<file path="config.mk">
export PLATFORM = ihp-sg13g2
export DESIGN_NAME = clk_pattern_gen
export DESIGN_NICKNAME = d
export VERILOG_FILES = /design/src/rtl/clk_pattern_gen.sv
export SDC_FILE = /design/constraint.sdc
export NUM_CORES = 1
export LEC_CHECK = 0
export BUFFER_PORTS_ARGS = -buffer_cell sg13g2_buf_4
export CORE_UTILIZATION = 45
export CTS_CLUSTER_DIAMETER = 150
export DETAILED_ROUTE_END_ITERATION = 7
export PLACE_DENSITY = 0.66
export REMOVE_ABC_BUFFERS = 1
export SYNTH_ARGS = -nofsm -noshare
export SYNTH_HDL_FRONTEND = slang
export SYNTH_SLANG_ARGS = --single-unit
</file>
<file path="constraint.sdc">
create_clock -name clk_fst -period 3.75 [get_ports clk_fst]
set_clock_uncertainty 0.05 [all_clocks]
set_input_delay 0.75 -clock clk_fst [delete_from_list [all_inputs] [get_ports clk_fst]]
set_output_delay 0.75 -clock clk_fst [all_outputs]
set_load 0.05 [all_outputs]
</file>
<file path="src/rtl/clk_pattern_gen.sv">
// Programmable slow-clock generator: high/low durations counted in clk_fst cycles,
// with a one-deep pending configuration that is applied only at a period boundary.
module clk_pattern_gen #(
   parameter int W      = 16,
   parameter int HT_RST = 4,
   parameter int LT_RST = 4
) (
   input  logic         clk_fst,
   input  logic         reset_n,
   input  logic         en,
   input  logic         cfg_valid,
   output logic         cfg_ready,
   input  logic [W-1:0] ht_in,
   input  logic [W-1:0] lt_in,
   output logic         clk_out,
   output logic         period_done,
   output logic [W-1:0] period_cnt,
   output logic         busy
);

   typedef enum logic [1:0] {IDLE, HIGH, LOW} state_t;

   localparam logic [W-1:0] ONE      = W'(1);
   localparam logic [W-1:0] HT_RST_V = W'(HT_RST);
   localparam logic [W-1:0] LT_RST_V = W'(LT_RST);

   state_t       state_reg, state_next;
   logic [W-1:0] cnt_reg, cnt_next;
   logic [W-1:0] ht_act_reg, lt_act_reg;
   logic [W-1:0] ht_pnd_reg, lt_pnd_reg;
   logic         pnd_vld_reg;
   logic [W-1:0] period_cnt_reg;
   logic         clk_out_reg;
   logic         last_low;
   logic         apply;
   logic         accept;
   logic [W-1:0] ht_clamp, lt_clamp;

   always_comb begin
      state_next = state_reg;
      cnt_next   = cnt_reg;
      last_low   = 1'b0;
      case (state_reg)
         IDLE: begin
            if (en) begin
               state_next = HIGH;
               cnt_next   = ONE;
            end
         end
         HIGH: begin
            if (cnt_reg == ht_act_reg) begin
               state_next = LOW;
               cnt_next   = ONE;
            end else begin
               cnt_next = cnt_reg + ONE;
            end
         end
         LOW: begin
            if (cnt_reg == lt_act_reg) begin
               last_low = 1'b1;
               // A dropped en only takes effect here, so the last period is never cut short
               if (en) begin
                  state_next = HIGH;
                  cnt_next   = ONE;
               end else begin
                  state_next = IDLE;
                  cnt_next   = '0;
               end
            end else begin
               cnt_next = cnt_reg + ONE;
            end
         end
         default: begin
            state_next = IDLE;
            cnt_next   = '0;
         end
      endcase
   end

   // Pending setting is swapped in only at a period start, or at any time while idle
   assign apply  = pnd_vld_reg &&
                   (((state_next == HIGH) && (state_reg != HIGH)) || (state_reg == IDLE));
   assign accept = cfg_valid && !pnd_vld_reg;

   assign ht_clamp = (ht_in == '0) ? ONE : ht_in;
   assign lt_clamp = (lt_in == '0) ? ONE : lt_in;

   always_ff @(posedge clk_fst or negedge reset_n) begin
      if (!reset_n) begin
         state_reg      <= IDLE;
         cnt_reg        <= '0;
         clk_out_reg    <= 1'b0;
         period_cnt_reg <= '0;
      end else begin
         state_reg   <= state_next;
         cnt_reg     <= cnt_next;
         clk_out_reg <= (state_next == HIGH);
         if (last_low) begin
            period_cnt_reg <= period_cnt_reg + ONE;
         end
      end
   end

   always_ff @(posedge clk_fst or negedge reset_n) begin
      if (!reset_n) begin
         ht_act_reg  <= HT_RST_V;
         lt_act_reg  <= LT_RST_V;
         ht_pnd_reg  <= '0;
         lt_pnd_reg  <= '0;
         pnd_vld_reg <= 1'b0;
      end else begin
         if (apply) begin
            ht_act_reg <= ht_pnd_reg;
            lt_act_reg <= lt_pnd_reg;
         end
         // accept and apply are mutually exclusive: one needs pnd_vld low, the other high
         if (accept) begin
            ht_pnd_reg  <= ht_clamp;
            lt_pnd_reg  <= lt_clamp;
            pnd_vld_reg <= 1'b1;
         end else if (apply) begin
            pnd_vld_reg <= 1'b0;
         end
      end
   end

   assign cfg_ready   = !pnd_vld_reg;
   assign busy        = (state_reg != IDLE);
   assign period_done = last_low;
   assign clk_out     = clk_out_reg;
   assign period_cnt  = period_cnt_reg;

endmodule

</file>
# [Yosys cells after proc, flatten, opt, wreduce, memory -nomap -nowiden]
# Index checks and enable logic that the tools add are counted.
[totals] register_bits=100 inputBits=36 elab_cells=44
[classes] addsub=2 n_eq_ne=7 muxes=16 reduce_logical=10
[op_table] op="$mux 16" count=5
[op_table] op="$pmux 16 s3" count=1
[op_table] op="$add 16x1->16 const B" count=2
[op_table] op="$eq 16x16->1" count=2
[op_table] op="$logic_not 16->1" count=2
[op_table] op="$mux 1" count=6
[op_table] op="$mux 2" count=3
[op_table] op="$pmux 2 s3" count=1
[op_table] op="$eq 2x1->1 const B" count=2
[op_table] op="$reduce_bool 2->1" count=2
[op_table] op="$logic_and 1x1->1" count=3
[op_table] op="$eq 2x2->1 const B" count=1
[op_table] op="$logic_not 2->1" count=1
[op_table] op="$ne 2x1->1 const B" count=1
[op_table] op="$ne 2x2->1 const B" count=1
[op_table] op="$logic_not 1->1" count=1
[op_table] op="$logic_or 1x1->1" count=1

# [Logic depth before layout (Yosys ltp)]
# Gate-level depths: netlist of the first run.
[logic_depth] depth_word=9 mapped_depth=9 ltp_nobuf=6

# [Least setup slack after synthesis of the first run]
# OpenSTA, ideal clock, no wires.
[synth_path] path_type="register to output" start="reg cnt_reg[3]" end="out period_done" arrival_time_ns=1.111 path_slack_ns=1.839 stages_incl_launch_ff=6 cell_sequence="dfrbpq_1 > xor2_1 > nor4_1 > nand4_1 > buf_4 > nor2b_1"
[synth_between] elab_chain_cells=3
[synth_rtl] element="from (decl)" line_no="28" rtl="logic [W-1:0] cnt_reg, cnt_next;"
[synth_rtl] element="from (signal assigned)" line_no="96" rtl="cnt_reg <= cnt_next;"
[synth_rtl] element="$eq 16x16->1" line_no="59" rtl="if (cnt_reg == lt_act_reg) begin"
[synth_rtl] element="$mux 1" line_no="59"
[synth_rtl] element="$mux 1" line_no="43" rtl="case (state_reg)"
[synth_rtl] element="to (decl)" line_no="16" rtl="output logic period_done,"
# No other way between the ends.

# [Final worst setup path of the first run]
[layout_path] start="reg cnt_reg[1]" end="out period_done"
# The elaborated chain is that of the path after synthesis.

==> impl_metrics.toml, run 1 <==
[floorplan]
nWellTaps = 0
die_width_um = 170.1
die_h_um = 170.1
start_util_pct = 46.20
dieArea_sq_um = 28940
rows = 35
core_area_sq_um = 17780
io-pin-count = 56

[clocking]
clk_latency_ns = 0.34
cts_buffers = 17
clockRootBuffer = "buf_4"
cts_resized = 0
cts.sinks = 99
htree_num_levels = 4
postCtsSetupBuffers = 0
clk_pin_slew_worst_paths_ns = 0.04
cts_tree = "built"
clk_path_buf_depth = 2
holdBufCountCts = 0

[routing]
totalWireLength_um = 12670
vias_per_cell = 6.175
wl_per_cell_um = 27.66
route.metal3.wl_um = 5959
drt_iter0_drc = 113
ant_nets = 0
metal2_length_um = 6521
drcViolationCount = 0
via_count = 2828
first_pass_iters = 4
wl_metal4_um = 187

[pwr]
ir_worst_vdd_mv = 7.395
leakagePower_nw = 578.2
p_per_area_nw_per_um2 = 338.8

[logic_synthesis]
synth-seq-cells = 99
synth.area.mux_share_pct = 13.32
synth-compound-area-share_pct = 3.157
synth_xor_area_share_pct = 10.42
synth_comb_area_leader = "multiplexers"
synthTopCellsByArea = "dfrbpq_1 59%, mux2_1 13%, xor2_1 6.4%, xnor2_1 4.1%, nor4_1 2.1%"
ys_seq_area_share_pct = 59.03
syn_area_sq_um = 8216
syn_area_per_cell_sq_um = 23.01
synth_top_flop_cell = "dfrbpq_1"
synthSimpleGateAreaFrac_pct = 10.73
yosysUniqueCellTypes = 32
syn_inst = 357
yosysTopAreaCell = "dfrbpq_1"
netlist.area_leader.share_pct = 59.03
yosys_warnings = 1

[timing]
rsz0062_at_grt = "false"
max_clock_freq_mhz = 420.8
slew_viol_final = 0
min_period_ns = 2.377
drv_fanout = 1
tightest_slew_ns = 0.4523
finalCritPeriodShare_pct = 63.38
final_hold_viol_count = 0
relSlewSlack_pct = 81.96
tns_ns = 0
final-setup-viol-count = 0
holdWs_ns = 0.2351

[flow_run]
max_cap_violations = 0

[global_routing]
grt_pass1_vias = 3082
track_usage_pct = 6.273
overflow = 0
grt_max_degree = 17
antenna_found_initial = 0
grt_pass1_wl_um = 20380

[place]
portBuffers = 55
gp_congestion = 0.5001
hpwlAfterDp_um = 9975

[worst_hold_path]
hold_path_class = "flop to flop"

[cells_and_area]
insertedDiodeCount = 0
nets = 483
drive_gt1_share_pct = 17.47
mostFrequentLayoutCell = "dfrbpq_1"
areaGrowthSynthToFinish_pct = 15.08
fillers = 969
layout_common_cells = "99 x dfrbpq_1, 57 x mux2_1, 56 x buf_4, 36 x xor2_1, 26 x buf_1"

[setup_path]
setup.worst_path.class = "flop to output port"
cp-end-kind = "output port"
required_ns = 2.95
path_max_fanout = 6
startpoint_type = "flop"
crit_arrival_ns = 1.58

[outcome]
failed_checks = "fanout limit"
status = "complete, but fails checks"
through the flow:
step                      cell area, sq um  power [mW]  utilization [%]  setup WS (ns)  std cells
after floorplan                       7996       2.463                -          1.545        346
after global placement                8992       2.624            50.57          1.593        428
after detailed placement              8992       2.640            50.57          1.553        428
after CTS                             9455       3.232            53.17          1.325        458
after global routing                  9455       3.353            53.17          1.205        458
final                                 9455       3.204            53.17          1.373        458
worst paths after layout:
kind,slack [ns],depth (start not counted),start,to
max reg2reg,1.60,8,cnt_reg[1]$_DFFE_PN0P_,lt_act_reg[5]$_DFFE_PN0P_
min,0.24,1,ht_pnd_reg[2]$_DFFE_PN0P_,ht_act_reg[2]$_DFFE_PN1P_
min reg2reg,0.24,1,ht_pnd_reg[2]$_DFFE_PN0P_,ht_act_reg[2]$_DFFE_PN1P_
max in group asynchronous,2.32,4,reset_n,state_reg[1]$_DFF_PN0_
min in group asynchronous,0.58,1,reset_n,cnt_reg[14]$_DFFE_PN0P_
max,1.37,5,cnt_reg[1]$_DFFE_PN0P_,period_done
area by class of cell:
class / instances / area, sq um / area share (%)
inverter: 10 / 54.43 / 0.5757
timing repair buffer: 82 / 996.1 / 10.54
clock buffer: 17 / 391.9 / 4.145
sequential: 99 / 4850 / 51.30
clock inverter: 13 / 70.76 / 0.7484
multi-input combinational: 237 / 3092 / 32.70
report_power, final:
group          switching (mW)  total [mW]  internal [mW]
Combinational           0.177       0.501          0.324
Sequential              0.179        2.11           1.93
Clock                   0.257       0.589          0.332
routing by layer:
| layer | share of wire [%] | up-vias | track usage, % |
|---|---|---|---|
| Metal5 | 0 | - | 0 |
| Metal4 | 1.5 | 0 | 0 |
| Metal3 | 47 | 27 | 10.55 |
| Metal2 | 51 | 1284 | 14.98 |
| Metal1 | - | 1517 | - |
critical path: stages, from the launching register on:
cell      delay (ns)
dfrbpq_1        0.25
xor2_1          0.13
nor4_1          0.22
nand4_1         0.25
nor2b_1         0.20
buf_4           0.19
cells in the mapped netlist, drive strengths merged (6+ instances only):
cell type and number:
dfrbpq 99, a21oi 13, xnor2 23, mux2 60
nand4 9, inv 10, nand2 22, nor3 9
buf 11, nor4 18, o21ai 6, and2 12
xor2 36, nand3 7
kinds of logic after synthesis:
logic type | Yosys count
mux | 60
flops | 99
compound gates | 26
buf+inv | 21
xor+xnor | 59
simple gates | 92
(Power assumes the default switching activity.)
==> inputs of run 2 (changes only) <==
Clock period 3.75 ns to 2.4 ns, I/O delays scaled along.
==> run 2 against run 1 <==
  * The run still ends with fanout limit unresolved
  * First-iteration DRC count down 18%
  * Combinational power is 62% higher
  * Non-clock buffer count is 6 higher
  * Die area unchanged
  * Global-route usage up 0.29 points
  * Core utilization up 0.36 points
  * Setup slack got worse by 1.2 ns
  * Clock-buffer cell count stayed put
  * Total power rose by 58%
  * Routed wire length rose by 4.1%
  * Design area increased by 0.67%
  * Worst hold slack lost 0.0013 ns
==> impl_metrics.toml, run 2 (synthesis results as in run 1) <==
[outcome]
status = "complete, but fails checks"
failed_checks = "fanout limit"

[timing]
finalCritPeriodShare_pct = 93.14
tns_ns = 0
min_period_ns = 2.235
max_clock_freq_mhz = 447.4
final-setup-viol-count = 0
tightest_slew_ns = 0.3480
rsz0062_at_grt = "false"
final_hold_viol_count = 0
drv_fanout = 1
relSlewSlack_pct = 86.12
slew_viol_final = 0

[routing]
ant_nets = 0
wl_per_cell_um = 28.43
drt_iter0_drc = 93
via_count = 2870
first_pass_iters = 4
vias_per_cell = 6.185
drcViolationCount = 0
totalWireLength_um = 13190

[cells_and_area]
mostFrequentLayoutCell = "dfrbpq_1"
drive_gt1_share_pct = 17.89
final_cells = 464
fillers = 960
insertedDiodeCount = 0
areaGrowthSynthToFinish_pct = 15.86
nets = 489
layout_common_cells = "99 x dfrbpq_1, 57 x mux2_1, 56 x buf_4, 36 x xor2_1, 29 x buf_1"

[floorplan]
core_area_sq_um = 17780
io-pin-count = 56
die_width_um = 170.1
nWellTaps = 0
start_util_pct = 46.20
rows = 35
dieArea_sq_um = 28940
die_h_um = 170.1

[flow_run]
max_cap_violations = 0

[clocking]
cts_buffers = 17
clk_pin_slew_worst_paths_ns = 0.04
postCtsSetupBuffers = 0
clockRootBuffer = "buf_4"
cts.sinks = 99
cts_resized = 0
clk_path_buf_depth = 2
htree_num_levels = 4
cts_tree = "built"
holdBufCountCts = 0
clk_latency_ns = 0.33

[setup_path]
crit_arrival_ns = 1.71
slowest_stage = "dfrbpq_1"
path_max_fanout = 8
ff2ff_path_depth = 7
worstReg2RegStart = "cnt_reg[3]$_DFFE_PN0P_"
cpLargestDelayFamily = "simple AND/OR/NAND/NOR gates"
cp.buffers_inverters = 2
cp_slowest_stage_delay_ns = 0.27
cp-end-kind = "output port"
startpoint_type = "flop"
cp-startpoint = "cnt_reg[3]$_DFFE_PN0P_"
path_cells = "xor2_1 -> nor4_1 -> nand4_1 -> buf_1 -> nor2b_1 -> buf_4"
required_ns = 1.87
setup.worst_path.class = "flop to output port"
cp_num_cells = 6

[worst_hold_path]
min-delay-start = "period_cnt[15]$_DFFE_PN0P_"
worstHoldPathCells = 1
hold_path_class = "flop to flop"

[place]
gp_congestion = 0.4982
hpwlAfterDp_um = 10310
portBuffers = 55
dp.cells = 434

[global_routing]
grt_pass1_wl_um = 21250
antenna_found_initial = 0
grt_pass1_vias = 3224
grt_max_degree = 17
track_usage_pct = 6.559
overflow = 0

[pwr]
leakagePower_nw = 576.9
p_total_mw = 5.055
p_per_area_nw_per_um2 = 531.0
ir_worst_vdd_mv = 7.298
-- run 2: worst paths after layout --
check,endpoint,slack (ns)
max,period_done,0.16
min,period_cnt[15]$_DFFE_PN0P_,0.23
max reg2reg,cnt_reg[5]$_DFFE_PN0P_,0.45
min reg2reg,period_cnt[15]$_DFFE_PN0P_,0.23
max in group asynchronous,state_reg[1]$_DFF_PN0_,1.34
min in group asynchronous,ht_act_reg[9]$_DFFE_PN0P_,0.30
-- run 2: final cells by class --
cell class | count | area [sq um] | area share, %
repair buffers | 88 | 1060 | 11.13
flip-flops and latches | 99 | 4850 | 50.95
clock inverters | 13 | 70.76 | 0.7434
inverters | 10 | 54.43 | 0.5719
multi-input cells | 237 | 3092 | 32.48
clock buffers | 17 | 391.9 | 4.117
-- run 2: per-layer routing --
| metal | GRT usage (%) | wire, um |
|---|---|---|
| Metal4 | 0.2365 | 232 |
| Metal3 | 11.03 | 6130 |
| Metal5 | 0 | 0 |
| Metal2 | 15.42 | 6830 |
-- run 2: report_power, final --
part           total, mW  internal [mW]  switching (mW)
Combinational      0.810          0.515           0.296
Sequential          3.31           3.02           0.288
Clock              0.935          0.519           0.415
-- run 2: per-stage QoR --
step                      hold WS, ns  utilization, %  cell area (sq um)  setup slack (ns)
final                          0.2338           53.53               9518            0.1647
after global routing           0.2450           53.53               9518           0.01590
after CTS                      0.2408           53.53               9518            0.1459
after detailed placement       0.2284           50.93               9056            0.5458
after global placement         0.2242           50.93               9056            0.5482
after floorplan                0.1968               -               7996            0.2666
-- run 2: worst reg2reg max path, stage by stage (launching register included) --
cell,delay (ns)
dfrbpq_1,0.27
xor2_1,0.13
nor4_1,0.20
nand4_1,0.24
buf_1,0.20
a22oi_1,0.31
nand2_1,0.32
and2_1,0.13
==> inputs of run 3 (changes only) <==
Settings changed: CORE_UTILIZATION 45 to 57, PLACE_DENSITY 0.66 to 0.81.
==> run 3 against run 2 <==
  * The flow still finishes with violations (fanout limit)
  * Via count increased by 0.56%
  * Cell count fell by 0.86%
  * Critical endpoint unchanged
  * Sequential share of layout area increased by 0.26 points
  * Die area is 17% lower
  * Register-to-register slack better by 0.05 ns
  * Fmax grew 2.8%
  * Sequential cell count is the same
  * Highest routed layer unchanged
  * Setup slack better by 0.060 ns
  * Critical path depth is the same
  * Clock power fell by 1%
  * Largest cell class unchanged
  * First-iteration DRC count grew 66%
==> impl_metrics.toml, run 3 (synthesis results as in run 1) <==
[outcome]
status = "complete, but fails checks"
failed_checks = "fanout limit"

[timing]
final_hold_viol_count = 0
rsz0062_at_grt = "false"
final-setup-viol-count = 0
min_period_ns = 2.175
relSlewSlack_pct = 83.17
max_clock_freq_mhz = 459.8
finalCritPeriodShare_pct = 90.62
slew_viol_final = 0
tns_ns = 0
drv_fanout = 1
tightest_slew_ns = 0.4221

[pwr]
clkPwrFrac_pct = 18.3
leakagePower_nw = 350.6
power.switching_uw = 986.9
sw_frac_of_total_pct = 19.60
ir_worst_vdd_mv = 4.391
power_frac_seq_pct = 65.7
p_total_mw = 5.036
p_per_area_nw_per_um2 = 531.8
intPower_mw = 4.049
p_comb_share_pct = 16.0

[setup_path]
startpoint_type = "flop"
setup.worst_path.class = "flop to output port"
r2r_slack_ns = 0.50
worstReg2RegStart = "cnt_reg[10]$_DFFE_PN0P_"
required_ns = 1.87
crit_arrival_ns = 1.64
path_max_fanout = 8
cp-end-kind = "output port"
ff2ff_path_depth = 7
timing.rr.end = "ht_act_reg[7]$_DFFE_PN0P_"

[cells_and_area]
fillers = 625
areaGrowthSynthToFinish_pct = 15.26
nets = 485
multiInputGateArea_sq_um = 3092
fin_util_pct = 67.61
drive_gt1_share_pct = 17.39
insertedDiodeCount = 0
final_cell_area_sq_um = 9469
regArea_sq_um = 4850
layout_common_cells = "99 x dfrbpq_1, 57 x mux2_1, 56 x buf_4, 36 x xor2_1, 28 x buf_1"
mostFrequentLayoutCell = "dfrbpq_1"

[worst_hold_path]
min_to = "period_cnt[15]$_DFFE_PN0P_"
hold_path_class = "flop to flop"
worstHoldPathCells = 1
min-delay-start = "period_cnt[15]$_DFFE_PN0P_"

[place]
portBuffers = 55
hpwlAfterDp_um = 10280
dpl_cell_area_sq_um = 9007
gp_congestion = 0.5024

[clocking]
cts_resized = 0
holdBufCountCts = 0
postCtsSetupBuffers = 0
htree_num_levels = 4
cts.sinks = 99
cts_tree = "built"
clk_latency_ns = 0.34
clk_pin_slew_worst_paths_ns = 0.04
clockRootBuffer = "buf_4"
clk_path_buf_depth = 2
cts_buffers = 17

[flow_run]
max_cap_violations = 0

[global_routing]
grt_pass1_wl_um = 20930
grt_pass1_vias = 3165
grt_max_degree = 17
antenna_found_initial = 0
overflow = 0
track_usage_pct = 7.806

[floorplan]
rows = 31
io-pin-count = 56
dieArea_sq_um = 24040
core_area_sq_um = 14010
nWellTaps = 0
start_util_pct = 58.66
die_width_um = 155.1
die_h_um = 155.1

[routing]
drcViolationCount = 0
vias_per_cell = 6.274
drt_iter0_drc = 154
wl_per_cell_um = 28.73
totalWireLength_um = 13220
first_pass_iters = 5
ant_nets = 0
via_count = 2886
-- run 3: changes by cell type in the layout (fill, tap and decap cells not counted) --
cell | before | now
buf_1 | 29 | 28
buf_2 | 3 | 1
buf_8 | 17 | 16
-- run 3: how the worst max path moves through the flow --
| stage | endpoint | slack, ns | from |
|---|---|---|---|
| 6_report | period_done | 0.23 | cnt_reg[10]$_DFFE_PN0P_ |
| 5_1_grt | period_done | 0.08 | cnt_reg[1]$_DFFE_PN0P_ |
| 4_1_cts | period_done | 0.21 | cnt_reg[1]$_DFFE_PN0P_ |
| 3_5_place_dp | ht_act_reg[7]$_DFFE_PN0P_ | 0.54 | cnt_reg[10]$_DFFE_PN0P_ |
| 3_3_place_gp | ht_act_reg[7]$_DFFE_PN0P_ | 0.55 | cnt_reg[10]$_DFFE_PN0P_ |
| 2_1_floorplan | ht_act_reg[5]$_DFFE_PN0P_ | 0.27 | cnt_reg[3]$_DFFE_PN0P_ |
-- run 3: routing by layer --
layer   track usage [%]  up-vias  share of wire (%)  wire [um]
Metal1                -     1536                  -          -
Metal2            19.58     1294                 54       7094
Metal3            12.27       56                 44       5789
Metal4           0.2286        0                2.5        333
Metal5                0        -                  0          0
-- run 3: power groups by stage --
stage | Sequential (mW) | Clock, mW | Combinational [mW]
3_3_place_gp | 3.33 | 0 | 0.778
6_report | 3.31 | 0.924 | 0.804
4_1_cts | 3.32 | 0.941 | 0.808
3_5_place_dp | 3.34 | 0 | 0.797
5_1_grt | 3.37 | 1.00 | 0.889
2_1_floorplan | 3.22 | 0 | 0.629
-- run 3: worst max-delay path: stages, from the launching register on --
cell and delay, ns:
dfrbpq_1 0.23, xor2_1 0.13, nor4_1 0.21, nand4_1 0.22
buf_1 0.19, nor2b_1 0.15, buf_4 0.18
-- run 3: layout make-up --
type,instances,area share (%)
inverter,10,0.5748
clock buffer,17,4.139
sequential,99,51.22
multi-input combinational,237,32.65
clock inverter,13,0.7473
timing repair buffer,84,10.67
-- run 3: per-stage QoR --
step	worst slack [ns]	instances	hold slack, ns
final	0.2251	460	0.2327
after global routing	0.07878	460	0.2385
after CTS	0.2127	460	0.2381
after detailed placement	0.5377	430	0.2281
after global placement	0.5530	430	0.2226
after floorplan	0.2666	346	0.1968
